File: src/rtl/ac_compressor_sequencer.sv
// ac_compressor_sequencer
//
// Sequences the climate unit's compressor, heater and fan from periodic
// temperature samples compared against a signed setpoint with hysteresis.
// The fan leads and trails every compressor/heater run. A minimum run time
// and a minimum off time prevent short-cycling.
//
// Ports:
//   clk           system clock
//   reset         asynchronous, active-low reset
//   enable        1 = automatic control permitted
//   setpoint      signed target temperature (TEMP_W bits)
//   sensor_req    sample request, held high until sensor_valid
//   sensor_valid  one-cycle strobe, sensor_temp valid
//   sensor_temp   signed sample (TEMP_W bits)
//   cool_on       compressor drive
//   heat_on       heater drive
//   fan_on        fan drive
//   state_o       current FSM state encoding
//   temp_latched  last accepted sample
//
// Optional build macro ACSEQ_STATUS_LED_EN adds the blueLED/greenLED/redLED
// status outputs. They follow the state one cycle later.
//
// state    | meaning
// ---------+-------------------------------------------------------------
// IDLE     | 0: all off, waiting for a cool or heat demand
// FAN_PRE  | 1: fan alone for FAN_LEAD cycles before compressor/heater
// COOL     | 2: compressor + fan, at least MIN_RUN cycles
// HEAT     | 3: heater + fan, at least MIN_RUN cycles
// FAN_POST | 4: fan alone for FAN_TAIL cycles after the run
// LOCKOUT  | 5: all off for MIN_OFF cycles, demand ignored
module ac_compressor_sequencer #(
    parameter int TEMP_W        = 8,
    parameter int SAMPLE_PERIOD = 1000,
    parameter int HYST          = 2,
    parameter int FAN_LEAD      = 50,
    parameter int FAN_TAIL      = 100,
    parameter int MIN_RUN       = 500,
    parameter int MIN_OFF       = 300
) (
    input  logic              clk,
    input  logic              reset,
    input  logic              enable,
    input  logic [TEMP_W-1:0] setpoint,
    output logic              sensor_req,
    input  logic              sensor_valid,
    input  logic [TEMP_W-1:0] sensor_temp,
    output logic              cool_on,
    output logic              heat_on,
    output logic              fan_on,
    output logic [2:0]        state_o,
    output logic [TEMP_W-1:0] temp_latched
`ifdef ACSEQ_STATUS_LED_EN
    ,
    output logic              blueLED,
    output logic              greenLED,
    output logic              redLED
`endif
);

    typedef enum logic [2:0] {
        S_IDLE     = 3'd0,
        S_FAN_PRE  = 3'd1,
        S_COOL     = 3'd2,
        S_HEAT     = 3'd3,
        S_FAN_POST = 3'd4,
        S_LOCKOUT  = 3'd5
    } state_t;

    localparam int TMR_W   = (SAMPLE_PERIOD > 1) ? $clog2(SAMPLE_PERIOD) : 1;
    localparam int MAX_A   = (FAN_LEAD > FAN_TAIL) ? FAN_LEAD : FAN_TAIL;
    localparam int MAX_B   = (MIN_RUN > MIN_OFF) ? MIN_RUN : MIN_OFF;
    localparam int CNT_MAX = (MAX_A > MAX_B) ? MAX_A : MAX_B;
    localparam int CNT_W   = (CNT_MAX > 1) ? $clog2(CNT_MAX) : 1;

    localparam logic [TMR_W-1:0] TMR_LD  = TMR_W'(SAMPLE_PERIOD - 1);
    localparam logic [CNT_W-1:0] LEAD_LD = CNT_W'(FAN_LEAD - 1);
    localparam logic [CNT_W-1:0] TAIL_LD = CNT_W'(FAN_TAIL - 1);
    localparam logic [CNT_W-1:0] RUN_LD  = CNT_W'(MIN_RUN - 1);
    localparam logic [CNT_W-1:0] OFF_LD  = CNT_W'(MIN_OFF - 1);
    localparam logic signed [TEMP_W:0] HYST_X = (TEMP_W + 1)'(HYST);

    state_t             state_q, state_d;
    logic [CNT_W-1:0]   cnt_q, cnt_d;
    logic [TMR_W-1:0]   tmr_q, tmr_d;
    logic               mode_cool_q, mode_cool_d;
    logic               sensor_req_q, sensor_req_d;
    logic               temp_valid_q, temp_valid_d;
    logic [TEMP_W-1:0]  temp_latched_q, temp_latched_d;
    logic               cool_on_q, cool_on_d;
    logic               heat_on_q, heat_on_d;
    logic               fan_on_q, fan_on_d;
`ifdef ACSEQ_STATUS_LED_EN
    logic               blue_led_q, blue_led_d;
    logic               green_led_q, green_led_d;
    logic               red_led_q, red_led_d;
`endif

    // One extra bit keeps setpoint +/- HYST from wrapping at the range ends.
    logic signed [TEMP_W:0] temp_x;
    logic signed [TEMP_W:0] sp_x;
    logic                   cool_dem;
    logic                   heat_dem;
    logic                   cool_sat;
    logic                   heat_sat;
    logic                   run_sat;

    always_comb begin
        temp_x   = {temp_latched_q[TEMP_W-1], temp_latched_q};
        sp_x     = {setpoint[TEMP_W-1], setpoint};
        cool_dem = temp_valid_q && (temp_x > (sp_x + HYST_X));
        heat_dem = temp_valid_q && (temp_x < (sp_x - HYST_X));
        cool_sat = (temp_x <= sp_x);
        heat_sat = (temp_x >= sp_x);
        run_sat  = (state_q == S_COOL) ? cool_sat : heat_sat;
    end

    always_comb begin
        state_d        = state_q;
        cnt_d          = cnt_q;
        tmr_d          = tmr_q;
        mode_cool_d    = mode_cool_q;
        sensor_req_d   = sensor_req_q;
        temp_valid_d   = temp_valid_q;
        temp_latched_d = temp_latched_q;

        // Sampler: the period timer only runs while no request is pending.
        if (sensor_req_q) begin
            if (sensor_valid) begin
                temp_latched_d = sensor_temp;
                temp_valid_d   = 1'b1;
                sensor_req_d   = 1'b0;
                tmr_d          = TMR_LD;
            end
        end else if (tmr_q == '0) begin
            sensor_req_d = 1'b1;
        end else begin
            tmr_d = tmr_q - TMR_W'(1);
        end

        // Each timed state loads cnt with (length - 1) on entry and leaves
        // on terminal count, so it occupies exactly 'length' cycles.
        case (state_q)
            S_IDLE: begin
                if (enable && cool_dem) begin
                    state_d     = S_FAN_PRE;
                    mode_cool_d = 1'b1;
                    cnt_d       = LEAD_LD;
                end else if (enable && heat_dem) begin
                    state_d     = S_FAN_PRE;
                    mode_cool_d = 1'b0;
                    cnt_d       = LEAD_LD;
                end
            end
            S_FAN_PRE: begin
                if (!enable) begin
                    state_d = S_FAN_POST;
                    cnt_d   = TAIL_LD;
                end else if (cnt_q == '0) begin
                    state_d = mode_cool_q ? S_COOL : S_HEAT;
                    cnt_d   = RUN_LD;
                end else begin
                    cnt_d = cnt_q - CNT_W'(1);
                end
            end
            S_COOL, S_HEAT: begin
                // cnt sticks at zero once MIN_RUN has elapsed; from then on
                // the run ends as soon as it is satisfied or disabled.
                if (cnt_q != '0) begin
                    cnt_d = cnt_q - CNT_W'(1);
                end else if (run_sat || !enable) begin
                    state_d = S_FAN_POST;
                    cnt_d   = TAIL_LD;
                end
            end
            S_FAN_POST: begin
                if (cnt_q == '0) begin
                    state_d = S_LOCKOUT;
                    cnt_d   = OFF_LD;
                end else begin
                    cnt_d = cnt_q - CNT_W'(1);
                end
            end
            S_LOCKOUT: begin
                if (cnt_q == '0) begin
                    state_d = S_IDLE;
                end else begin
                    cnt_d = cnt_q - CNT_W'(1);
                end
            end
            default: begin
                state_d = S_IDLE;
                cnt_d   = '0;
            end
        endcase

        // Outputs are decoded from the next state and registered, so they
        // always match the registered state exactly and never glitch.
        cool_on_d = (state_d == S_COOL);
        heat_on_d = (state_d == S_HEAT);
        fan_on_d  = (state_d == S_FAN_PRE) || (state_d == S_COOL) ||
                    (state_d == S_HEAT) || (state_d == S_FAN_POST);

`ifdef ACSEQ_STATUS_LED_EN
        blue_led_d  = (state_q == S_COOL);
        red_led_d   = (state_q == S_HEAT);
        green_led_d = (state_q == S_IDLE) && temp_valid_q;
`endif
    end

    always_ff @(posedge clk or negedge reset) begin
        if (!reset) begin
            state_q        <= S_IDLE;
            cnt_q          <= '0;
            tmr_q          <= TMR_LD;
            mode_cool_q    <= 1'b0;
            sensor_req_q   <= 1'b0;
            temp_valid_q   <= 1'b0;
            temp_latched_q <= '0;
            cool_on_q      <= 1'b0;
            heat_on_q      <= 1'b0;
            fan_on_q       <= 1'b0;
`ifdef ACSEQ_STATUS_LED_EN
            blue_led_q     <= 1'b0;
            green_led_q    <= 1'b0;
            red_led_q      <= 1'b0;
`endif
        end else begin
            state_q        <= state_d;
            cnt_q          <= cnt_d;
            tmr_q          <= tmr_d;
            mode_cool_q    <= mode_cool_d;
            sensor_req_q   <= sensor_req_d;
            temp_valid_q   <= temp_valid_d;
            temp_latched_q <= temp_latched_d;
            cool_on_q      <= cool_on_d;
            heat_on_q      <= heat_on_d;
            fan_on_q       <= fan_on_d;
`ifdef ACSEQ_STATUS_LED_EN
            blue_led_q     <= blue_led_d;
            green_led_q    <= green_led_d;
            red_led_q      <= red_led_d;
`endif
        end
    end

    assign sensor_req   = sensor_req_q;
    assign cool_on      = cool_on_q;
    assign heat_on      = heat_on_q;
    assign fan_on       = fan_on_q;
    assign state_o      = state_q;
    assign temp_latched = temp_latched_q;
`ifdef ACSEQ_STATUS_LED_EN
    assign blueLED      = blue_led_q;
    assign greenLED     = green_led_q;
    assign redLED       = red_led_q;
`endif

endmodule

File: config.mk
export PLATFORM = asap7
export DESIGN_NAME = ac_compressor_sequencer
export DESIGN_NICKNAME = d
export VERILOG_FILES = /design/src/rtl/ac_compressor_sequencer.sv
export SDC_FILE = /design/constraint.sdc
export NUM_CORES = 1
export LEC_CHECK = 0
export CELL_PAD_IN_SITES_DETAIL_PLACEMENT = 1
export CELL_PAD_IN_SITES_GLOBAL_PLACEMENT = 2
export CORE_UTILIZATION = 32
export CORNER = WC
export CTS_CLUSTER_DIAMETER = 30
export CTS_CLUSTER_SIZE = 10
export DETAILED_ROUTE_END_ITERATION = 16
export DONT_BUFFER_PORTS = 1
export GPL_TIMING_DRIVEN = 0
export PLACE_DENSITY_LB_ADDON = 0.1
export SYNTH_ARGS = -nofsm -noshare
export SYNTH_HDL_FRONTEND = slang
export SYNTH_SLANG_ARGS = --single-unit
export TNS_END_PERCENT = 10
File: constraint.sdc
# times in ps, capacitances in fF
create_clock -name clk -period 1155 [get_ports clk]
set_input_delay 115.5 -clock clk [delete_from_list [all_inputs] [get_ports clk]]
set_output_delay 115.5 -clock clk [all_outputs]
set_load 2 [all_outputs]
==> flow_summary.toml, run 1 <==
[sta]
fin_crit_sh = 0.568
drv_slew = 0
relSlewSlack = 0.572
fmax_mhz = 1520
finalCriticalPeriod_ps = 656
worst_pin_slew_ps = 137
clock_skew_ps = 6.29
hold_viol = 0
finalSetupTns_ps = 0
rsz0062_at_grt = "false"
setup_violations = 0

[critical_path]
regToRegEndpoint = "cnt_q[2]$_DFFE_PN0P_"
crit_path_max_fanout = 10
start_kind = "flip-flop"
worstSetupEndpointType = "flip-flop"
ff2ff_setup_slack_ps = 499
cp.required_ps = 1237
crit_arrival_ps = 738
rr_startpoint = "cnt_q[0]$_DFFE_PN0P_"
r2r_cells = 10
path_class = "flip-flop to flip-flop"

[synthesis]
yosysSeqAreaShare = 0.302
yosys_warnings = 1
synthArstFlopShare = 1.00
synth_area_leader_cell = "DFFASRHQNx1"
syn-cell-area_um2 = 45.2
synthFlopType = "DFFASRHQNx1"
yosysTopAreaCellShare = 0.302
synthTopCellsByArea = "DFFASRHQNx1, AO21x1, AND3x1"
synth.distinct_cells = 42
yosys_register_bits = 36
synthCells = 354
avgSynthCellArea_um2 = 0.128

[grt]
grt_pass1_wl_mm = 1.61
grt_use_total = 0.0646
grt_max_degree = 37
grt_pass1_vias = 3178
grt_remaining_overflow = 0

[routing]
via_per_inst = 6.81
drc = 0
vias = 3298
m4_wirelength_um = 73
wirelength_m2_um = 415
antenna_left = 0
drt_iter0_drc = 48
routed_wirelength_um = 986
wl_m3_um = 477
wl_per_cell_um = 2.04
drtPass1Iterations = 3

[placed_design]
dp_hpwl_um = 748
port-buffer-count = 0
post-place-cells = 475
globalplace.congestion = 0.532

[power_and_ir_drop]
power_density_nw_per_um2 = 2020
power.switching_mw = 0.0381
clkPwrFrac = 0.204
p_leak_nw = 529
power_mw = 0.101
combPwrFrac = 0.461
internal_power_mw = 0.0627
ir_drop_mv = 0.707
sw_frac_of_total = 0.376
pwr-share-seq = 0.335

[clock_network]
clk_latency_ps = 84
cts_root_buf = "BUFx4"
htree_levels = 2
cts_buffers = 5
cts_tree = "built"
clkTransAtPathRegs_ps = 38
cts.path.max_buffers = 2
cts_sinks = 36

[floorplanning]
core_um2 = 137
dieArea_um2 = 193
io_pins = 35
die_x_um = 13.9
die_h_um = 13.9
row_count = 43
start_util = 0.329

[finish]
fin_cells = 484
post-route-util = 0.366
area.growth.synth_to_final_pct = 11.2
layout-drive-gt1-share = 0.276
final_nets = 417
num_antenna_cells = 0

[hold_path]
hold_path_class = "primary input to asynchronous set/reset pin"

[outcome]
status = "complete, no violations"

[run]
cap_viol_max_count = 0
synthesized netlist by cell type, types with 2 or more instances:
cell type    count
AOI22x1          2
AO211x2          2
AND4x1           8
XNOR2x2         13
OA22x2           3
OAI22x1          3
XOR2x2           5
MAJx2            2
NAND3x1          4
INVx1           39
DFFASRHQNx1     36
AO32x1           3
OA211x2          9
OA21x2          12
XNOR2x1          2
AND2x2          16
AOI211x1         3
OAI21x1          5
AO221x1          3
NOR3x1           2
NAND2x1         18
AO21x1          35
AND5x1           2
AND3x1          25
AO22x1           7
OR4x1           10
OR2x2            7
BUFx3            3
NOR2x1           9
BUFx2           20
AOI21x1         12
BUFx6f           3
OR3x1           22
power groups by stage:
stage | logic (mW) | clock network [mW] | registers (mW)
4_1_cts | 0.0474 | 0.0213 | 0.0340
6_report | 0.0468 | 0.0207 | 0.0340
2_1_floorplan | 0.0420 | 0 | 0.0341
5_1_grt | 0.0499 | 0.0222 | 0.0344
3_3_place_gp | 0.0463 | 0 | 0.0346
3_5_place_dp | 0.0465 | 0 | 0.0347
final cells by class:
type / instances / area [um2]
sequential: 36 / 13.6
timing repair buffer: 1 / 0.146
clock buffer: 6 / 0.714
inverter: 39 / 1.71
tie: 36 / 1.57
clock inverter: 2 / 0.160
multi-input combinational: 252 / 27.6
tap: 86 / 2.51
buffer: 26 / 2.16
fill: 846 / 87.1
worst max-delay path by stage:
stage	depth (start not counted)	end	start	slack (ps)
finish	10	cnt_q[2]$_DFFE_PN0P_	cnt_q[0]$_DFFE_PN0P_	499
global route	10	cnt_q[2]$_DFFE_PN0P_	cnt_q[0]$_DFFE_PN0P_	476
CTS	10	cnt_q[2]$_DFFE_PN0P_	cnt_q[0]$_DFFE_PN0P_	499
detailed placement	13	cnt_q[2]$_DFFE_PN0P_	setpoint[4]	470
global placement	13	cnt_q[8]$_DFFE_PN0P_	setpoint[4]	470
floorplan	13	cnt_q[2]$_DFFE_PN0P_	setpoint[4]	504
per-stage QoR:
stage / instance area (um2) / worst slack [ps] / hold slack, ps
4_1_cts: 50.2 / 499 / 28.1
3_5_place_dp: 49.2 / 470 / 82.3
2_1_floorplan: 46.7 / 504 / 72.7
5_1_grt: 50.2 / 476 / 25.4
6_report: 50.2 / 499 / 28.2
3_3_place_gp: 49.2 / 470 / 82.0
logic make-up after synthesis:
| logic type | count (synthesis) | synth area share |
|---|---|---|
| compound gates | 104 | 0.270 |
| other cells | 1 | 0.000968 |
| fa+ha+maj | 2 | 0.00581 |
| simple gates | 126 | 0.264 |
| xor+xnor | 20 | 0.0716 |
| buf+inv | 65 | 0.0855 |
| flops | 36 | 0.302 |
layout by cell type, fill, tap and decap left out, types with 10 or more instances in the layout:
cell type,count
DFFASRHQNx1,36
OR4x1,10
AO21x1,35
OR3x1,22
INVx1,39
NAND2x1,18
OA21x2,12
AOI21x1,12
XNOR2x2,13
TIEHIx1,36
AND2x2,16
BUFx2,20
AND3x1,25
flip-flops by register name, summed over array words and instances (netlist names):
signal	count
temp_latched	8
heat_on	1
temp_valid_q	1
state_o	3
sensor_req	1
fan_on	1
cool_on	1
tmr_q	10
mode_cool_q	1
cnt_q	9
worst max-delay path: stages, from the launching register on:
cell and delay, ps:
DFFASRHQNx1 122, AND5x1 104, AND4x1 87, AND2x2 71
AO21x1 36, AO21x1 50, AO21x1 47, AOI21x1 19
OR3x1 46, AO32x1 45, BUFx3 27
what timing repair did:
| action | in CTS | in global routing |
|---|---|---|
| hold buffers | 1 | 0 |
| setup buffers | 0 | 0 |
| endpoints found under the hold margin | 36 | 0 |
per-layer routing:
layer,up-vias,GRT usage,part of all wire
M7,-,0,0
M6,0,0,0
M5,0,0.0163,0.020
M4,17,0.0275,0.074
M3,122,0.125,0.48
M2,1862,0.147,0.42
M1,1297,-,-
No activity file was read; power rests on OpenSTA's default activity.
==> inputs of run 2 (changes only) <==
--- a/config.mk
+++ b/config.mk
@@ -5,6 +5,7 @@
 export SDC_FILE = /design/constraint.sdc
 export NUM_CORES = 1
 export LEC_CHECK = 0
+export ABC_AREA = 1
 export CELL_PAD_IN_SITES_DETAIL_PLACEMENT = 1
 export CELL_PAD_IN_SITES_GLOBAL_PLACEMENT = 2
 export CORE_UTILIZATION = 32
==> constraint.sdc (replaced) <==
# times in ps, capacitances in fF
create_clock -name clk -period 670 [get_ports clk]
set_input_delay 67 -clock clk [delete_from_list [all_inputs] [get_ports clk]]
set_output_delay 67 -clock clk [all_outputs]
set_load 2 [all_outputs]
==> run 2 against run 1 <==
Compared with the run above: combinational power grew to 4.0 times the previous value; sequential share of layout area fell by 0.72 points; routed wire length decreased by 7.1%; global-route usage is 0.46 points lower; largest cell class unchanged; via count fell by 7.2%; synthesized area grew 2.5%; non-clock buffer count fell by 10; maximum frequency up 4.8%; synthesized cell count grew 5.1%; register-to-register slack worse by 460 ps; final cell count grew 4.8%; design area increased by 2.7%.
==> flow_summary.toml, run 2 <==
[outcome]
status = "complete, no violations"

[synthesis]
yosysSeqAreaShare = 0.295
synth_compound_gate_area_share = 0.237
yosys_register_bits = 36
syn-cell-area_um2 = 46.3
yosysMostFrequentCell = "INVx1"
synth_xor_area_frac = 0.0624
yosysTopAreaCellShare = 0.295
synthFlopType = "DFFASRHQNx1"
avgSynthCellArea_um2 = 0.124
synthTopCellsByArea = "DFFASRHQNx1, OAI21x1, NAND2x1"
synth_comb_area_leader = "simple AND/OR/NAND/NOR gates"
synthArstFlopShare = 1.00
synth_common_cells = "INVx1, NAND2x1, NOR2x1, DFFASRHQNx1, OAI21x1"
synth_area_leader_cell = "DFFASRHQNx1"
synthCells = 372
synth_simple_gate_area_frac = 0.298
yosys_warnings = 1
synth.distinct_cells = 37
synth_fa_ha_area_frac = 0.0113

[routing]
via_per_inst = 6.04
drc = 0
vias = 3060
wl_per_cell_um = 1.81
routed_wirelength_um = 916
drtPass1Iterations = 3
antenna_left = 0
drt_iter0_drc = 20

[critical_path]
path_buf_inv = 2
worstSetupEndpointType = "flip-flop"
start_kind = "flip-flop"
worstPathCellList = "NAND2x1, NOR2x1, AND3x1, NAND2x1, NOR2x1, NAND2x1, NOR2x1, INVx1, AO21x1, OAI21x1, BUFx6f, OAI21x1"
crit_arrival_ps = 678
cpPeakStageDelay_ps = 119
cp.required_ps = 722
path_class = "flip-flop to flip-flop"
ff2ff_setup_slack_ps = 44
critPathSlowestCell = "DFFASRHQNx1"
cp_top_family = "simple AND/OR/NAND/NOR gates"
crit_path_max_fanout = 10

[run]
cap_viol_max_count = 0

[finish]
final_common_cell = "INVx1"
layout-drive-gt1-share = 0.200
area.growth.synth_to_final_pct = 11.5
top_register = "tmr_q"
num_antenna_cells = 0
largest_reg_flops = 10
final_nets = 438
final_cell_mix = "INVx1, NAND2x1, NOR2x1, DFFASRHQNx1, TIEHIx1"

[clock_network]
cts_buffers = 5
postCtsSetupRepairBufs = 0
ctsHoldBuffers = 2
clk_latency_ps = 81
htree_levels = 2
cts_tree = "built"
cts.path.max_buffers = 2
clkTransAtPathRegs_ps = 35
cts_sinks = 36
cts_root_buf = "BUFx4"

[sta]
finalCriticalPeriod_ps = 626
hold_ws_ps = 4.58
fin_crit_sh = 0.935
worst_pin_slew_ps = 146
layout_setup_ws_ps = 43.9
rsz0062_at_grt = "false"
hold_viol = 0
finalSetupTns_ps = 0
relSlewSlack = 0.544
setup_violations = 0
drv_slew = 0
fmax_mhz = 1600
clock_skew_ps = 5.26

[floorplanning]
io_pins = 35
die_h_um = 14.0
row_count = 44
dieArea_um2 = 197
core_um2 = 142
die_x_um = 14.0
start_util = 0.325

[grt]
grt_pass1_vias = 3008
grt_remaining_overflow = 0
grt_pass1_wl_mm = 1.49
grt_use_total = 0.0600
grt_max_degree = 37

[placed_design]
dp_hpwl_um = 741
port-buffer-count = 0
dp_slack_ps = 41.6
globalplace.congestion = 0.535

[power_and_ir_drop]
power_density_nw_per_um2 = 5910
p_leak_nw = 472
ir_drop_mv = 1.16

[hold_path]
hold_path_class = "primary input to flip-flop"
## run 2: changes by cell type in the layout (fill, tap and decap cells not counted), sizes merged, moves of 12 or more
cell	delta
NAND2	+29
AO21	-12
NOR2	+28
AOI21	+18
INV	+22
OR3	-17
OAI21	+28
## run 2: final timing paths
kind	from	end	cells past startpoint
hold reg to reg	tmr_q[6]$_DFFE_PN1P_	tmr_q[6]$_DFFE_PN1P_	1
setup reg to reg	cnt_q[0]$_DFFE_PN0P_	cnt_q[6]$_DFFE_PN0P_	12
max in group asynchronous	reset	tmr_q[9]$_DFFE_PN1P_	2
setup / recovery	cnt_q[0]$_DFFE_PN0P_	cnt_q[6]$_DFFE_PN0P_	12
hold / removal	sensor_temp[7]	temp_latched[7]$_DFFE_PN0P_	2
min in group asynchronous	reset	cnt_q[5]$_DFFE_PN0P_	2
## run 2: routing by layer
layer,global-route usage,part of all wire,up-vias,wire length [um]
M5,0.0134,0.023,0,21
M2,0.143,0.45,1711,414
M7,0,0,-,0
M3,0.116,0.48,73,436
M1,-,-,1249,-
M6,0,0,0,0
M4,0.0189,0.048,27,44
## run 2: final cells by class
| type | instances | area [um2] |
|---|---|---|
| plain buffers | 13 | 1.49 |
| flip-flops and latches | 36 | 13.6 |
| clock buffers | 7 | 0.787 |
| fillers | 905 | 90.8 |
| well taps | 88 | 2.57 |
| repair buffers | 4 | 0.365 |
| tie cells | 36 | 1.57 |
| clock inverters | 1 | 0.0729 |
| inverters | 62 | 2.92 |
| multi-input cells | 260 | 28.2 |
## run 2: worst reg2reg max path: stages, from the launching register on
cell         delay, ps
DFFASRHQNx1        119
NAND2x1             40
NOR2x1              33
AND3x1              33
NAND2x1             28
NOR2x1              37
NAND2x1             33
NOR2x1              56
INVx1               40
AO21x1              36
OAI21x1             53
BUFx6f              61
OAI21x1             27
## run 2: stage by stage
step,std cells,total power [mW],cell area [um2],util
after floorplan,407,0.253,47.8,-
after global placement,495,0.272,50.4,0.354
after detailed placement,495,0.273,50.4,0.354
after CTS,505,0.309,51.5,0.361
after global routing,507,0.322,51.6,0.362
final,507,0.305,51.6,0.362
## run 2: cells by family after synthesis
family	count (synthesis)
AND/OR/NAND/NOR	139
AO/OA/AOI/OAI	99
buffers and inverters	75
flip-flops	36
XOR/XNOR	18
adder cells (fa/ha/maj)	4
other	1
## run 2: report_power, final
| part | switching, mW | leakage [nW] | internal, mW |
|---|---|---|---|
| clock | 0.0173 | 14.5 | 0.0170 |
| combinational | 0.108 | 372 | 0.0765 |
| sequential | 0.0142 | 85.2 | 0.0714 |
| total | 0.140 | 472 | 0.165 |
